<file path="config.mk">
export PLATFORM = asap7
export DESIGN_NAME = divide_unit
export DESIGN_NICKNAME = d
export VERILOG_FILES = /design/src/rtl/divide_unit.sv
export SDC_FILE = /design/constraint.sdc
export NUM_CORES = 1
export LEC_CHECK = 0
export BUFFER_PORTS_ARGS = -buffer_cell BUFx2_ASAP7_75t_R
export CAP_MARGIN = 5
export CORE_MARGIN = 1
export CORE_UTILIZATION = 55
export CORNER = TC
export DETAILED_ROUTE_END_ITERATION = 8
export GPL_ROUTABILITY_DRIVEN = 0
export PLACE_DENSITY = 0.77
export SETUP_SLACK_MARGIN = 50.0
export SLEW_MARGIN = 40
export SYNTH_ARGS = -nofsm -noshare
export SYNTH_HDL_FRONTEND = slang
export SYNTH_SLANG_ARGS = --single-unit
</file>
<file path="constraint.sdc">
# times in ps, capacitances in fF
create_clock -name clk -period 460 [get_ports clk]
set_input_delay 46 -clock clk [delete_from_list [all_inputs] [get_ports clk]]
set_output_delay 46 -clock clk [all_outputs]
set_load 0.5 [all_outputs]
</file>
<file path="src/rtl/divide_unit.sv">
// Unsigned restoring divider, one quotient bit per cycle; DIVIDE_UNIT_EARLY_EXIT_EN skips RUN for b==0 or a<b.
// Latency N cycles start-to-done (1 with early exit); start is only honoured in IDLE, never stalls.
module divide_unit #(
   parameter int N = 32
) (
   input  logic         clk,
   input  logic         rst,
   input  logic         start,
   input  logic [N-1:0] a,
   input  logic [N-1:0] b,
   output logic [N-1:0] q,
   output logic [N-1:0] r,
   output logic         busy,
   output logic         done,
   output logic         zero,
   output logic         overflow
);

   localparam int CW = $clog2(N + 1);

   typedef enum logic [1:0] {
      IDLE,
      RUN,
      DONE
   } state_t;

   state_t        state_q, state_d;
   logic [N:0]    rem_q, rem_d;
   logic [N-1:0]  dvd_q, dvd_d;
   logic [N-1:0]  dsr_q, dsr_d;
   logic [CW-1:0] cnt_q, cnt_d;
   logic [N-1:0]  q_q, q_d;
   logic [N-1:0]  r_q, r_d;
   logic          zero_q, zero_d;
   logic          ovf_q, ovf_d;

   logic [N:0]    shifted;
   logic [N:0]    diff;
   logic          ge;
   logic [N:0]    step_rem;
   logic [N-1:0]  step_dvd;

   // One restoring step: the dividend register doubles as the quotient shift register.
   always_comb begin
      shifted  = {rem_q[N-1:0], dvd_q[N-1]};
      diff     = shifted - {1'b0, dsr_q};
      ge       = (shifted >= {1'b0, dsr_q});
      step_rem = ge ? diff : shifted;
      step_dvd = {dvd_q[N-2:0], ge};
   end

   always_comb begin
      state_d = state_q;
      rem_d   = rem_q;
      dvd_d   = dvd_q;
      dsr_d   = dsr_q;
      cnt_d   = cnt_q;
      q_d     = q_q;
      r_d     = r_q;
      zero_d  = zero_q;
      ovf_d   = ovf_q;
      case (state_q)
         IDLE: begin
            if (start) begin
               dvd_d = a;
               dsr_d = b;
               rem_d = '0;
               cnt_d = CW'(N);
`ifdef DIVIDE_UNIT_EARLY_EXIT_EN
               if (b == '0 || a < b) begin
                  state_d = DONE;
                  q_d     = (b == '0) ? {N{1'b1}} : {N{1'b0}};
                  r_d     = a;
                  zero_d  = (b != '0);
                  ovf_d   = (b == '0);
               end else begin
                  state_d = RUN;
               end
`else
               state_d = RUN;
`endif
            end
         end
         RUN: begin
            rem_d = step_rem;
            dvd_d = step_dvd;
            cnt_d = cnt_q - CW'(1);
            if (cnt_q == CW'(1)) begin
               state_d = DONE;
               q_d     = step_dvd;
               r_d     = step_rem[N-1:0];
               zero_d  = (step_dvd == '0);
               ovf_d   = (dsr_q == '0);
            end
         end
         DONE: begin
            state_d = IDLE;
         end
         default: begin
            state_d = IDLE;
         end
      endcase
   end

   always_ff @(posedge clk) begin
      if (rst) begin
         state_q <= IDLE;
         rem_q   <= '0;
         dvd_q   <= '0;
         dsr_q   <= '0;
         cnt_q   <= '0;
         q_q     <= '0;
         r_q     <= '0;
         zero_q  <= 1'b0;
         ovf_q   <= 1'b0;
      end else begin
         // A partial remainder is always below the divisor, so its top bit stays clear.
         if (state_q == RUN) begin
            assert (rem_q[N] == 1'b0);
         end
         state_q <= state_d;
         rem_q   <= rem_d;
         dvd_q   <= dvd_d;
         dsr_q   <= dsr_d;
         cnt_q   <= cnt_d;
         q_q     <= q_d;
         r_q     <= r_d;
         zero_q  <= zero_d;
         ovf_q   <= ovf_d;
      end
   end

   assign q        = q_q;
   assign r        = r_q;
   assign zero     = zero_q;
   assign overflow = ovf_q;
   assign busy     = (state_q == RUN);
   assign done     = (state_q == DONE);

endmodule

</file>
**Yosys cells after proc, flatten, opt, wreduce, memory -nomap -nowiden**

Index checks and enable logic that the tools add are counted.

- Logic and storage cells: 35
- Input bits: 67
- Register bits: 170
- ROM bits: 0
- Bits in latches: 0
- Memory bits (writable): 0
- Memories: 0
- Output and inout bits: 68

- Mux-type cells: 10
- $lt $le $gt $ge: 1
- Multipliers: 0
- Shift operators: 0
- Reductions and logical operators: 8
- Eq/ne operators: 5
- $add $sub $neg: 2
- Bitwise gates (word level): 0
- Div/mod/pow operators: 0

Operators by type and width:

| kind | count |
|---|---|
| one-hot mux 32 bit (2 select lines) | 2 |
| two-way mux 32 bit | 3 |
| zero test 32 bit | 2 |
| >= comparator 33 x 32 -> 1 bit | 1 |
| subtractor 32 bit | 1 |
| one-hot mux 6 bit (2 select lines) | 1 |
| AND reduction 2 bit | 4 |
| == test 6 x 1 -> 1 bit (second input constant) | 1 |
| two-way mux 6 bit | 1 |
| subtractor 6 x 1 -> 6 bit (second input constant) | 1 |
| two-way mux 2 bit | 2 |
| one-hot mux 2 bit (2 select lines) | 1 |
| == test 2 x 1 -> 1 bit (second input constant) | 1 |
| == test 2 bit (second input constant) | 1 |
| zero test 2 bit | 1 |
| inequality test 2 x 1 -> 1 bit (second input constant) | 1 |
| inequality test 2 bit (second input constant) | 1 |
| nonzero test 2 bit | 1 |

**Depth between registers and ports, before layout**

Gate-level depths: netlist (run 1).

- Depth in word-level cells: 3
- Gate-level depth with buffers: 13
- Mapped depth without buffers: 11

**Least setup slack after synthesis (run 1)**

Ideal clock, no wire load.

- Kind: register -> register
- From: register dsr_q[15]
- To: register rem_q[23]
- Cell stages (with the launch flop): 14
- Data required time: 440.2 ps
- Arrival time: 393.5 ps
- Slack: 46.8 ps
- Path buffers: 4
- Path through: DFFHQNx1 -> BUFx3 -> XNOR2x2 -> AND4x1 -> BUFx3 -> AND4x1 -> AO211x2 -> AOI221x1 -> OA21x2 -> OAI21x1 -> BUFx3 -> BUFx6f -> AO31x2 -> AO31x2

- Longest elaborated chain between the ends: 3

RTL lines:

| what | RTL line | source |
|---|---|---|
| from (decl) | 30 | `logic [N-1:0] dsr_q, dsr_d;` |
| from (signal assigned) | 124 | `dsr_q <= dsr_d;` |
| subtractor 32 bit or >= comparator 33 x 32 -> 1 bit (tied branches) | 46, 47 |  |
| two-way mux 32 bit (*) | 48 | `step_rem = ge ? diff : shifted;` |
| one-hot mux 32 bit (2 select lines) (*) | 62 | `case (state_q)` |
| to (signal assigned) | 122 | `rem_q <= rem_d;` |
| to (decl) | 28 | `logic [N:0] rem_q, rem_d;` |

Mark *: on every way between the ends. The rest lies on a longest branch, timed or not.
A chain may end at the register's enable or synchronous reset.

**Final worst setup path (run 1)**

- From: register rem_q[14]
- To: register r_q[2] (netlist: r[2])

- Longest elaborated chain between the ends: 2

RTL lines:

| what | RTL line | source |
|---|---|---|
| >= comparator 33 x 32 -> 1 bit | 47 | `ge = (shifted >= {1'b0, dsr_q});` |
| two-way mux 32 bit | 48 |  |
| to (signal assigned) | 127 | `r_q <= r_d;` |
| to (decl) | 33 | `logic [N-1:0] r_q, r_d;` |

Every way passes these cells.

==> results of run 1 <==
-- placed cells by master (no fill, tap or decap), types with 3 or more instances in the layout --
cell / instances
AO22x1: 12
BUFx10: 18
BUFx6f: 9
AO221x1: 88
MAJx2: 13
OR2x2: 21
OR4x1: 4
OA211x2: 91
AO211x2: 6
DFFHQNx2: 9
BUFx12f: 3
OR3x1: 64
AOI221x1: 5
AND4x1: 26
OAI21x1: 40
AO31x2: 7
XOR2x2: 13
AND3x1: 75
INVx1: 186
INVx5: 4
AO21x1: 58
BUFx3: 66
AND2x2: 67
BUFx2: 158
OA21x2: 28
XNOR2x2: 44
NAND3x1: 4
AND5x1: 54
AO32x1: 10
NOR2x1: 58
DFFHQNx1: 161
AOI21x1: 9
INVx8: 3
NAND2x1: 59
-- synth_stat cells (2+ instances only) --
master	n	area share
INVx1	189	0.051
BUFx2	103	0.046
AOI22x1	2	0.0018
OAI21x1	40	0.029
AND2x2	68	0.037
OR2x2	21	0.011
MAJx2	13	0.010
NOR2x1	58	0.031
NAND3x1	4	0.0039
NAND2x1	59	0.032
AOI21x1	9	0.0064
NOR3x1	2	0.0020
OR3x1	64	0.034
OR4x1	4	0.0025
AND3x1	76	0.041
BUFx3	4	0.0021
AO221x1	89	0.080
BUFx6f	2	0.0018
OA211x2	91	0.065
XNOR2x2	44	0.043
AOI221x1	5	0.0063
AO31x2	7	0.010
XOR2x2	13	0.013
OA21x2	28	0.018
AO211x2	6	0.0086
AND4x1	26	0.016
AO22x1	12	0.0097
AO32x1	10	0.0072
AO21x1	60	0.032
AND5x1	54	0.039
DFFHQNx1	170	0.30
-- worst max-delay path, stage by stage, from the launching register on --
cell	delay, ps
DFFHQNx1	67
XNOR2x2	41
AND4x1	38
AND4x1	34
AO211x2	27
AOI221x1	16
OA21x2	29
OAI21x1	23
BUFx6f	27
BUFx12f	23
AND5x1	43
AO221x1	22
-- through the flow --
stage / hold slack, ps / power (mW) / utilization / instances
2_1_floorplan: 58.93 / 0.9723 / - / 1338
3_3_place_gp: 63.41 / 1.033 / 0.5885 / 1528
3_5_place_dp: 62.61 / 1.037 / 0.5885 / 1528
4_1_cts: 1.657 / 1.432 / 0.6201 / 1595
5_1_grt: 0.7454 / 1.528 / 0.6335 / 1625
6_report: 4.145 / 1.497 / 0.6335 / 1625
-- layer usage --
metal | track usage | vias to the layer above
M7 | 0 | -
M1 | - | 5100
M6 | 0 | 0
M4 | 0.03331 | 141
M5 | 0.02679 | 2
M2 | 0.3093 | 7328
M3 | 0.2534 | 1218
-- timing repair --
action / CTS / global route
gates resized for setup: 3 / 33
hold buffers: 21 / 4
setup buffers: 14 / 20
setup endpoints to repair: 51 / 63
pin swaps: 1 / 8
endpoints found under the hold margin: 21 / 4
gates cloned: 0 / 5
-- where the power goes --
part           total, mW  internal, mW  switching [mW]
clock              0.400         0.193           0.207
sequential         0.510         0.480          0.0294
combinational      0.587         0.283           0.305
total               1.50         0.956           0.541
-- flip-flops by register name (all words and copies together), names as in the netlist --
signal,cells
dsr_q,32
dvd_q,32
q,32
r,32
rem_q,32
cnt_q,6
state_q,2
overflow,1
zero,1
-- cell type report --
class                   instances  share of cell area
repair buffers                238              0.1083
multi-input cells             870              0.5237
clock buffers                  19             0.02041
flip-flops and latches        170              0.2686
well taps                     126             0.01986
clock inverters                13             0.01418
inverters                     189             0.04499
-- kinds of logic (layout without fill, tap and decap cells) --
| family | Yosys count | after routing | share of synthesized area |
|---|---|---|---|
| AO/OA/AOI/OAI | 362 | 362 | 0.2766 |
| XOR/XNOR | 57 | 57 | 0.05616 |
| AND/OR/NAND/NOR | 437 | 437 | 0.2501 |
| buffers and inverters | 298 | 459 | 0.1009 |
| flip-flops | 170 | 170 | 0.3046 |
| adder cells (fa/ha/maj) | 14 | 14 | 0.01173 |
-- worst paths after layout --
check | cells past startpoint | end | from
worst max-delay path | 11 | r[2] | rem_q[14]
worst min-delay path | 3 | dsr_q[29] | b[29]
worst max register to register | 11 | r[2] | rem_q[14]
worst min register to register | 1 | r[16] | r[16]
==> metrics.txt, run 1 <==
status finished clean; Post-DP Area 171.9 um2; htree depth 4; Synth Warn # 1; Synth Register Bits 170; period utilization 0.8937; footprint of the multi-input gates 96.90 um2; Crit path arrival time 485 ps; TNS Setup 0 ps; DRT Wirelength 4101 um; Reg area 49.70 um2; CP Class reg -> reg; RSZ-0062 raised after global routing true; global-route wire length before repair 6071 um; Clock Pin Slew Worst Setup and Hold Paths 21 ps; crit path launch type register; CP required 534 ps; Global Route Usage Sum 0.1279; wire length per cell 2.524 um; post-synth net total 1406; Synth Cell Area 162.8 um2; core box area 292.1 um2; pre-CTS setup slack 41.06 ps; PwrDens 8091 nW/um2; Die Y 19.20 um; # diodes 0; num rows 63; die area 368.8 um2; Synth Instances 1338; Clock Path Buffers 2; vias per std cell 8.486; Iteration-0 DRC Markers 486; Worst R2R Setup Slack 49 ps; Rel. slew slack 0.4278; Max Transition Viols Final 0; min cycle time layout 411.1 ps; # DRC 0; worst slew pin tran 183.1 ps; vias in the first global route 11810; hold crit path type in -> reg; Seq/Total Area, Yosys 0.3046; initial core utilization 0.5573; CTS root buf BUFx4; Main synth FF type DFFHQNx1; clk sink count 170; Max Freq 2433 MHz; input/output buffers 134; M4 routed WL 542 um; setup ws final 48.91 ps; Max-Cap Viols 0; vias 13790; CTS buffer count 17; DPL Wire Length 2774 um; static leakage 180.2 nW; CTS tree done; Final Hold Viols 0; syn avg cell area 0.1217 um2; Top Ports 135; CP Capture Type register; layout overhead on the synthesized area 13.68%; WL M2 1497 um; Synth cell types 36; worst vdd ir 3.552 mV; antenna-violating nets left 0; CP Max Fanout 16; largest net degree at the start of global routing 90; Synth async-reset ratio 0; length of routed M3 wiring 1944 um; nets@finish 1554; Die W 19.20 um; Layout Skew 7.796 ps; Skew-Pair Late Insertion Delay 89 ps; total grt overflow 0; Layout fillers 1549; 1st-pass router iterations 4; post-route cell area 185.0 um2; share of layout cells above drive strength 1 0.3863; Setup Viol. Count Final 0
No activity file was read; power rests on OpenSTA's default activity.
==> inputs of run 2 (changes only) <==
PLACE_DENSITY = not set   (was 0.77)
PLACE_DENSITY_LB_ADDON = 0.08   (was not set)
==> metrics.txt, run 2 (synthesis results as in run 1) <==
vias 13660 (-0.96%); num rows 63 (unchanged); static leakage 184.6 nW (+2.4%); CTS root buf BUFx4; Iteration-0 DRC Markers 506 (+4.1%); min cycle time layout 415.5 ps (+4.380 ps); switching power 0.5227 mW (-3.3%); core box area 292.1 um2 (unchanged); Top Ports 135 (unchanged); 1st-pass router iterations 4 (unchanged); global-route wire length before repair 6244 um (+2.8%); Skew-Pair Late Insertion Delay 90 ps (about the same); Pwr Total 1.547 mW (+3.3%); crit path buf inv count 2 (unchanged); antenna-violating nets left 0 (unchanged); DPL Wire Length 2832 um (+2.1%); layout overhead on the synthesized area 14.76%; critical path's most frequent cell AND4x1; share of layout cells above drive strength 1 0.3932 (+0.006979); Rel. slew slack 0.5175 (+0.08968); Finished Layout Cells 1634 (+0.55%); status finished clean; worst vdd ir 3.620 mV (+1.9%); Die Y 19.20 um (unchanged); Sw Ratio 0.3379 (-0.02315); Global Route Usage Sum 0.1336 (+0.005755); critical path cell sequence XNOR2x2, AND4x1, AND4x1, AO211x2, AOI221x1, OA21x2, OAI21x1, BUFx3, BUFx6f, AND5x1, OR3x1; nets@finish 1563 (+0.58%); CP Max Fanout 16 (unchanged); Core Util, Final 0.6395 (+0.006040); Comb pwr share 0.375 (-0.017); CTS buffer count 17 (unchanged); # DRC 0 (unchanged); clk sink count 170 (unchanged); CP required 534 ps (about the same); input/output buffers 134 (unchanged); Slowest cell on crit path DFFHQNx1; largest net degree at the start of global routing 100 (+11%); Max-Cap Viols 0 (unchanged); Setup Viol. Count Final 0 (unchanged); initial core utilization 0.5573 (unchanged); Clock power frac 0.295 (+0.028); CP Capture Type register; vias in the first global route 11850 (+0.37%); most frequent cells in the layout INVx1 (181), BUFx2 (164), DFFHQNx1 (161), OA211x2 (91), AO221x1 (89); # diodes 0 (unchanged); Placed Cells incl. Taps 1536 (+0.52%); commonest non-fill, non-tap cell in the layout INVx1; crit path launch type register; Die W 19.20 um (unchanged); PwrDens 8281 nW/um2 (+2.4%); Layout Skew 7.516 ps (-0.2796 ps); TNS Setup 0 ps (unchanged); Max Freq 2407 MHz (-1.1%); htree depth 4 (unchanged); Clock Pin Slew Worst Setup and Hold Paths 19 ps (-2 ps); hold crit path type in -> reg; vias per std cell 8.357 (-1.5%); Crit path arrival time 490 ps (+5 ps); period utilization 0.9032 (+0.009522); slowest cell delay on critical path 71 ps (+3 ps); DRT Wirelength 4159 um (+1.4%); die area 368.8 um2 (unchanged); Max Transition Viols Final 0 (unchanged); RSZ-0062 raised after global routing true; worst slew pin tran 154.4 ps (-28.70 ps); CP Class reg -> reg; CTS tree done; Pint 1.024 mW (+7.1%); wire length per cell 2.545 um (+0.86%); total grt overflow 0 (unchanged); cell family with most CP delay simple AND/OR/NAND/NOR gates; Clock Path Buffers 2 (unchanged); Sequential Power Share 0.330 (-0.010); Final Hold Viols 0 (unchanged)
-- run 2: changes by cell type in the layout (fill, tap and decap cells not counted), sizes merged --
cell,change
BUF,+14
CKINVDC,-3
INV,-2
-- run 2: final timing paths --
path / end / slack [ps] / from / cells past startpoint
min reg2reg: r[16] / 65 / r[16] / 1
max reg2reg: rem_q[4] / 45 / rem_q[12] / 11
min: dsr_q[18] / 5 / b[18] / 3
max: rem_q[4] / 45 / rem_q[12] / 11
-- run 2: routing by layer --
layer  global-route usage  routed length (um)
M7                      0                   0
M6                      0                   1
M5                0.03059                 120
M4                0.03897                 486
M3                 0.2569                1935
M2                 0.3266                1616
-- run 2: repair_timing --
item	4_1_cts	5_1_grt
hold buffers	22	7
gates resized for setup	10	23
setup endpoints to repair	36	67
endpoints found under the hold margin	22	7
pin swaps	1	13
setup buffers	7	23
gates cloned	4	2
-- run 2: layout make-up --
cell class | instances | area (um2)
Inverter | 189 | 8.398
Sequential cell | 170 | 49.72
Multi-Input combinational cell | 870 | 96.94
Tap cell | 126 | 3.674
Fill cell | 1642 | 105.3
Clock buffer | 24 | 5.468
Timing Repair Buffer | 247 | 21.24
Clock inverter | 8 | 1.356
-- run 2: power groups by stage --
| stage | clock, mW | sequential [mW] | combinational [mW] |
|---|---|---|---|
| after floorplan | 0 | 0.522 | 0.451 |
| after global placement | 0 | 0.527 | 0.512 |
| after detailed placement | 0 | 0.527 | 0.515 |
| after CTS | 0.457 | 0.511 | 0.540 |
| after global routing | 0.471 | 0.512 | 0.599 |
| final | 0.456 | 0.511 | 0.581 |
-- run 2: per-stage QoR --
| stage | cell area (um2) | hold WS, ps | setup slack (ps) |
|---|---|---|---|
| final | 186.8 | 5.200 | 44.53 |
| after floorplan | 162.8 | 58.93 | 50.34 |
| after global placement | 172.6 | 66.65 | 45.41 |
| after detailed placement | 173.3 | 63.43 | 37.73 |
| after CTS | 183.0 | 0.3823 | 38.62 |
| after global routing | 186.8 | 0.003345 | 38.93 |
-- run 2: worst register-to-register path, stage by stage (launching register included) --
cell      delay (ps)
DFFHQNx1          71
XNOR2x2           41
AND4x1            36
AND4x1            33
AO211x2           28
AOI221x1          15
OA21x2            25
OAI21x1           27
BUFx3             32
BUFx6f            30
AND5x1            46
OR3x1             18
==> inputs of run 3 (changes only) <==
CORE_UTILIZATION = 45   (was 55)
SETUP_SLACK_MARGIN = not set   (was 50.0)
==> metrics.txt, run 3 (synthesis results as in run 1) <==
status finished clean; Die Y 21.02 um (+9.5%); Max Transition Viols Final 0 (unchanged); CP Max Fanout 42 (+26); Pwr Total 1.438 mW (-7.0%); CTS buffer count 17 (unchanged); Clock Pin Slew Worst Setup and Hold Paths 17 ps (-2 ps); most frequent cells in the layout INVx1 (187), DFFHQNx1 (168), BUFx2 (166), OA211x2 (91), AO221x1 (89); htree depth 4 (unchanged); Global Route Usage Sum 0.1176 (-0.01598); Layout fillers 1949 (+19%); Max-Cap Viols 0 (unchanged); antenna-violating nets left 0 (unchanged); core box area 358.2 um2 (+23%); CP required 540 ps (+6 ps); total grt overflow 0 (unchanged); TNS Setup 0 ps (unchanged); # diodes 0 (unchanged); PwrDens 7894 nW/um2 (-4.7%); reg2reg start rem_q[24]; clk sink count 170 (unchanged); worst vdd ir 3.393 mV (-6.3%); 1st-pass router iterations 5 (+1); Die W 21.02 um (+9.5%); crit path launch type register; CTS tree done; Min Hold Slack 7.019 ps (+1.818 ps); num rows 70 (+11%); vias 13370 (-2.1%); wire length per cell 2.685 um (+5.5%); Setup Viol. Count Final 0 (unchanged); vias in the first global route 11660 (-1.6%); DRT Wirelength 4337 um (+4.3%); global-route wire length before repair 6500 um (+4.1%); Final Hold Viols 0 (unchanged); RSZ-0062 raised after global routing false; vias per std cell 8.279 (-0.94%); largest net degree at the start of global routing 95 (-5.0%); worst setup path startpoint rem_q[24]; DPL Wire Length 3103 um (+9.6%); Reg area 49.62 um2 (-0.21%); Post-DP Area 173.5 um2 (+0.12%); Skew-Pair Late Insertion Delay 88 ps (about the same); layout overhead on the synthesized area 11.92%; setup ws final 23.22 ps (-21.32 ps); footprint of the multi-input gates 96.80 um2 (-0.15%); CTS root buf BUFx4; pre-CTS setup slack 32.18 ps (-5.546 ps); Rel. slew slack 0.4468 (-0.07070); input/output buffers 134 (unchanged); post-route cell area 182.2 um2 (-2.5%); # DRC 0 (unchanged); Crit path arrival time 517 ps (+27 ps); worst slew pin tran 177.0 ps (+22.62 ps); Max Freq 2289 MHz (-4.9%); share of layout cells above drive strength 1 0.3688 (-0.02442); worst hold path startpoint b[6]; hold crit path type in -> reg; CP Class reg -> reg; period utilization 0.9495 (+0.04634); post-CTS sizing 0 (-10); die area 441.8 um2 (+20%); initial core utilization 0.4544 (-0.1029); min cycle time layout 436.8 ps (+21.32 ps); Layout Skew 6.714 ps (-0.8017 ps); Top Ports 135 (unchanged); commonest non-fill, non-tap cell in the layout INVx1; static leakage 172.8 nW (-6.4%); Clock Path Buffers 2 (unchanged); CP Capture Type register; nets@finish 1533 (-1.9%); Iteration-0 DRC Markers 533 (+5.3%)
run 3: layer usage:
layer  GRT usage  wire [um]
M2        0.3156       1941
M3        0.2112       1899
M4       0.02745        392
M5       0.02228        104
M6             0          0
M7             0          0
run 3: what timing repair did:
item                                   in CTS  in global routing
hold buffers                               22                  9
setup buffers                               0                  0
setup endpoints to repair                   0                  0
endpoints found under the hold margin      23                  9
run 3: through the flow:
stage            util  cells
2_1_floorplan       -   1338
3_3_place_gp   0.4843   1553
3_5_place_dp   0.4843   1553
4_1_cts        0.5046   1604
5_1_grt        0.5085   1615
6_report       0.5085   1615
run 3: layout make-up:
cell class	count	share of cell area
multi-input combinational	870	0.5313
timing repair buffer	217	0.09716
clock inverter	5	0.005442
tap	140	0.02241
sequential	170	0.2723
inverter	189	0.04562
clock buffer	24	0.02569
run 3: critical path, cell delays in order, from the launching register on:
cell and delay (ps):
DFFHQNx1 72, INVx1 34, OA211x2 49, OR2x2 26, AO221x1 33, AO221x1 33
AOI21x1 24, OAI21x1 26, BUFx6f 36, OA211x2 55, AO221x1 32
run 3: path summary, 6_finish.rpt:
check	slack, ps	to	cells after the start
worst min register to register	66	r[16]	1
worst max register to register	23	rem_q[30]	10
worst max-delay path	23	rem_q[30]	10
worst min-delay path	7	dsr_q[6]	3
run 3: power by group:
part / internal [mW] / leakage (nW) / switching (mW)
registers: 0.481 / 37.9 / 0.0314
clock network: 0.217 / 7.67 / 0.174
logic: 0.246 / 127 / 0.289
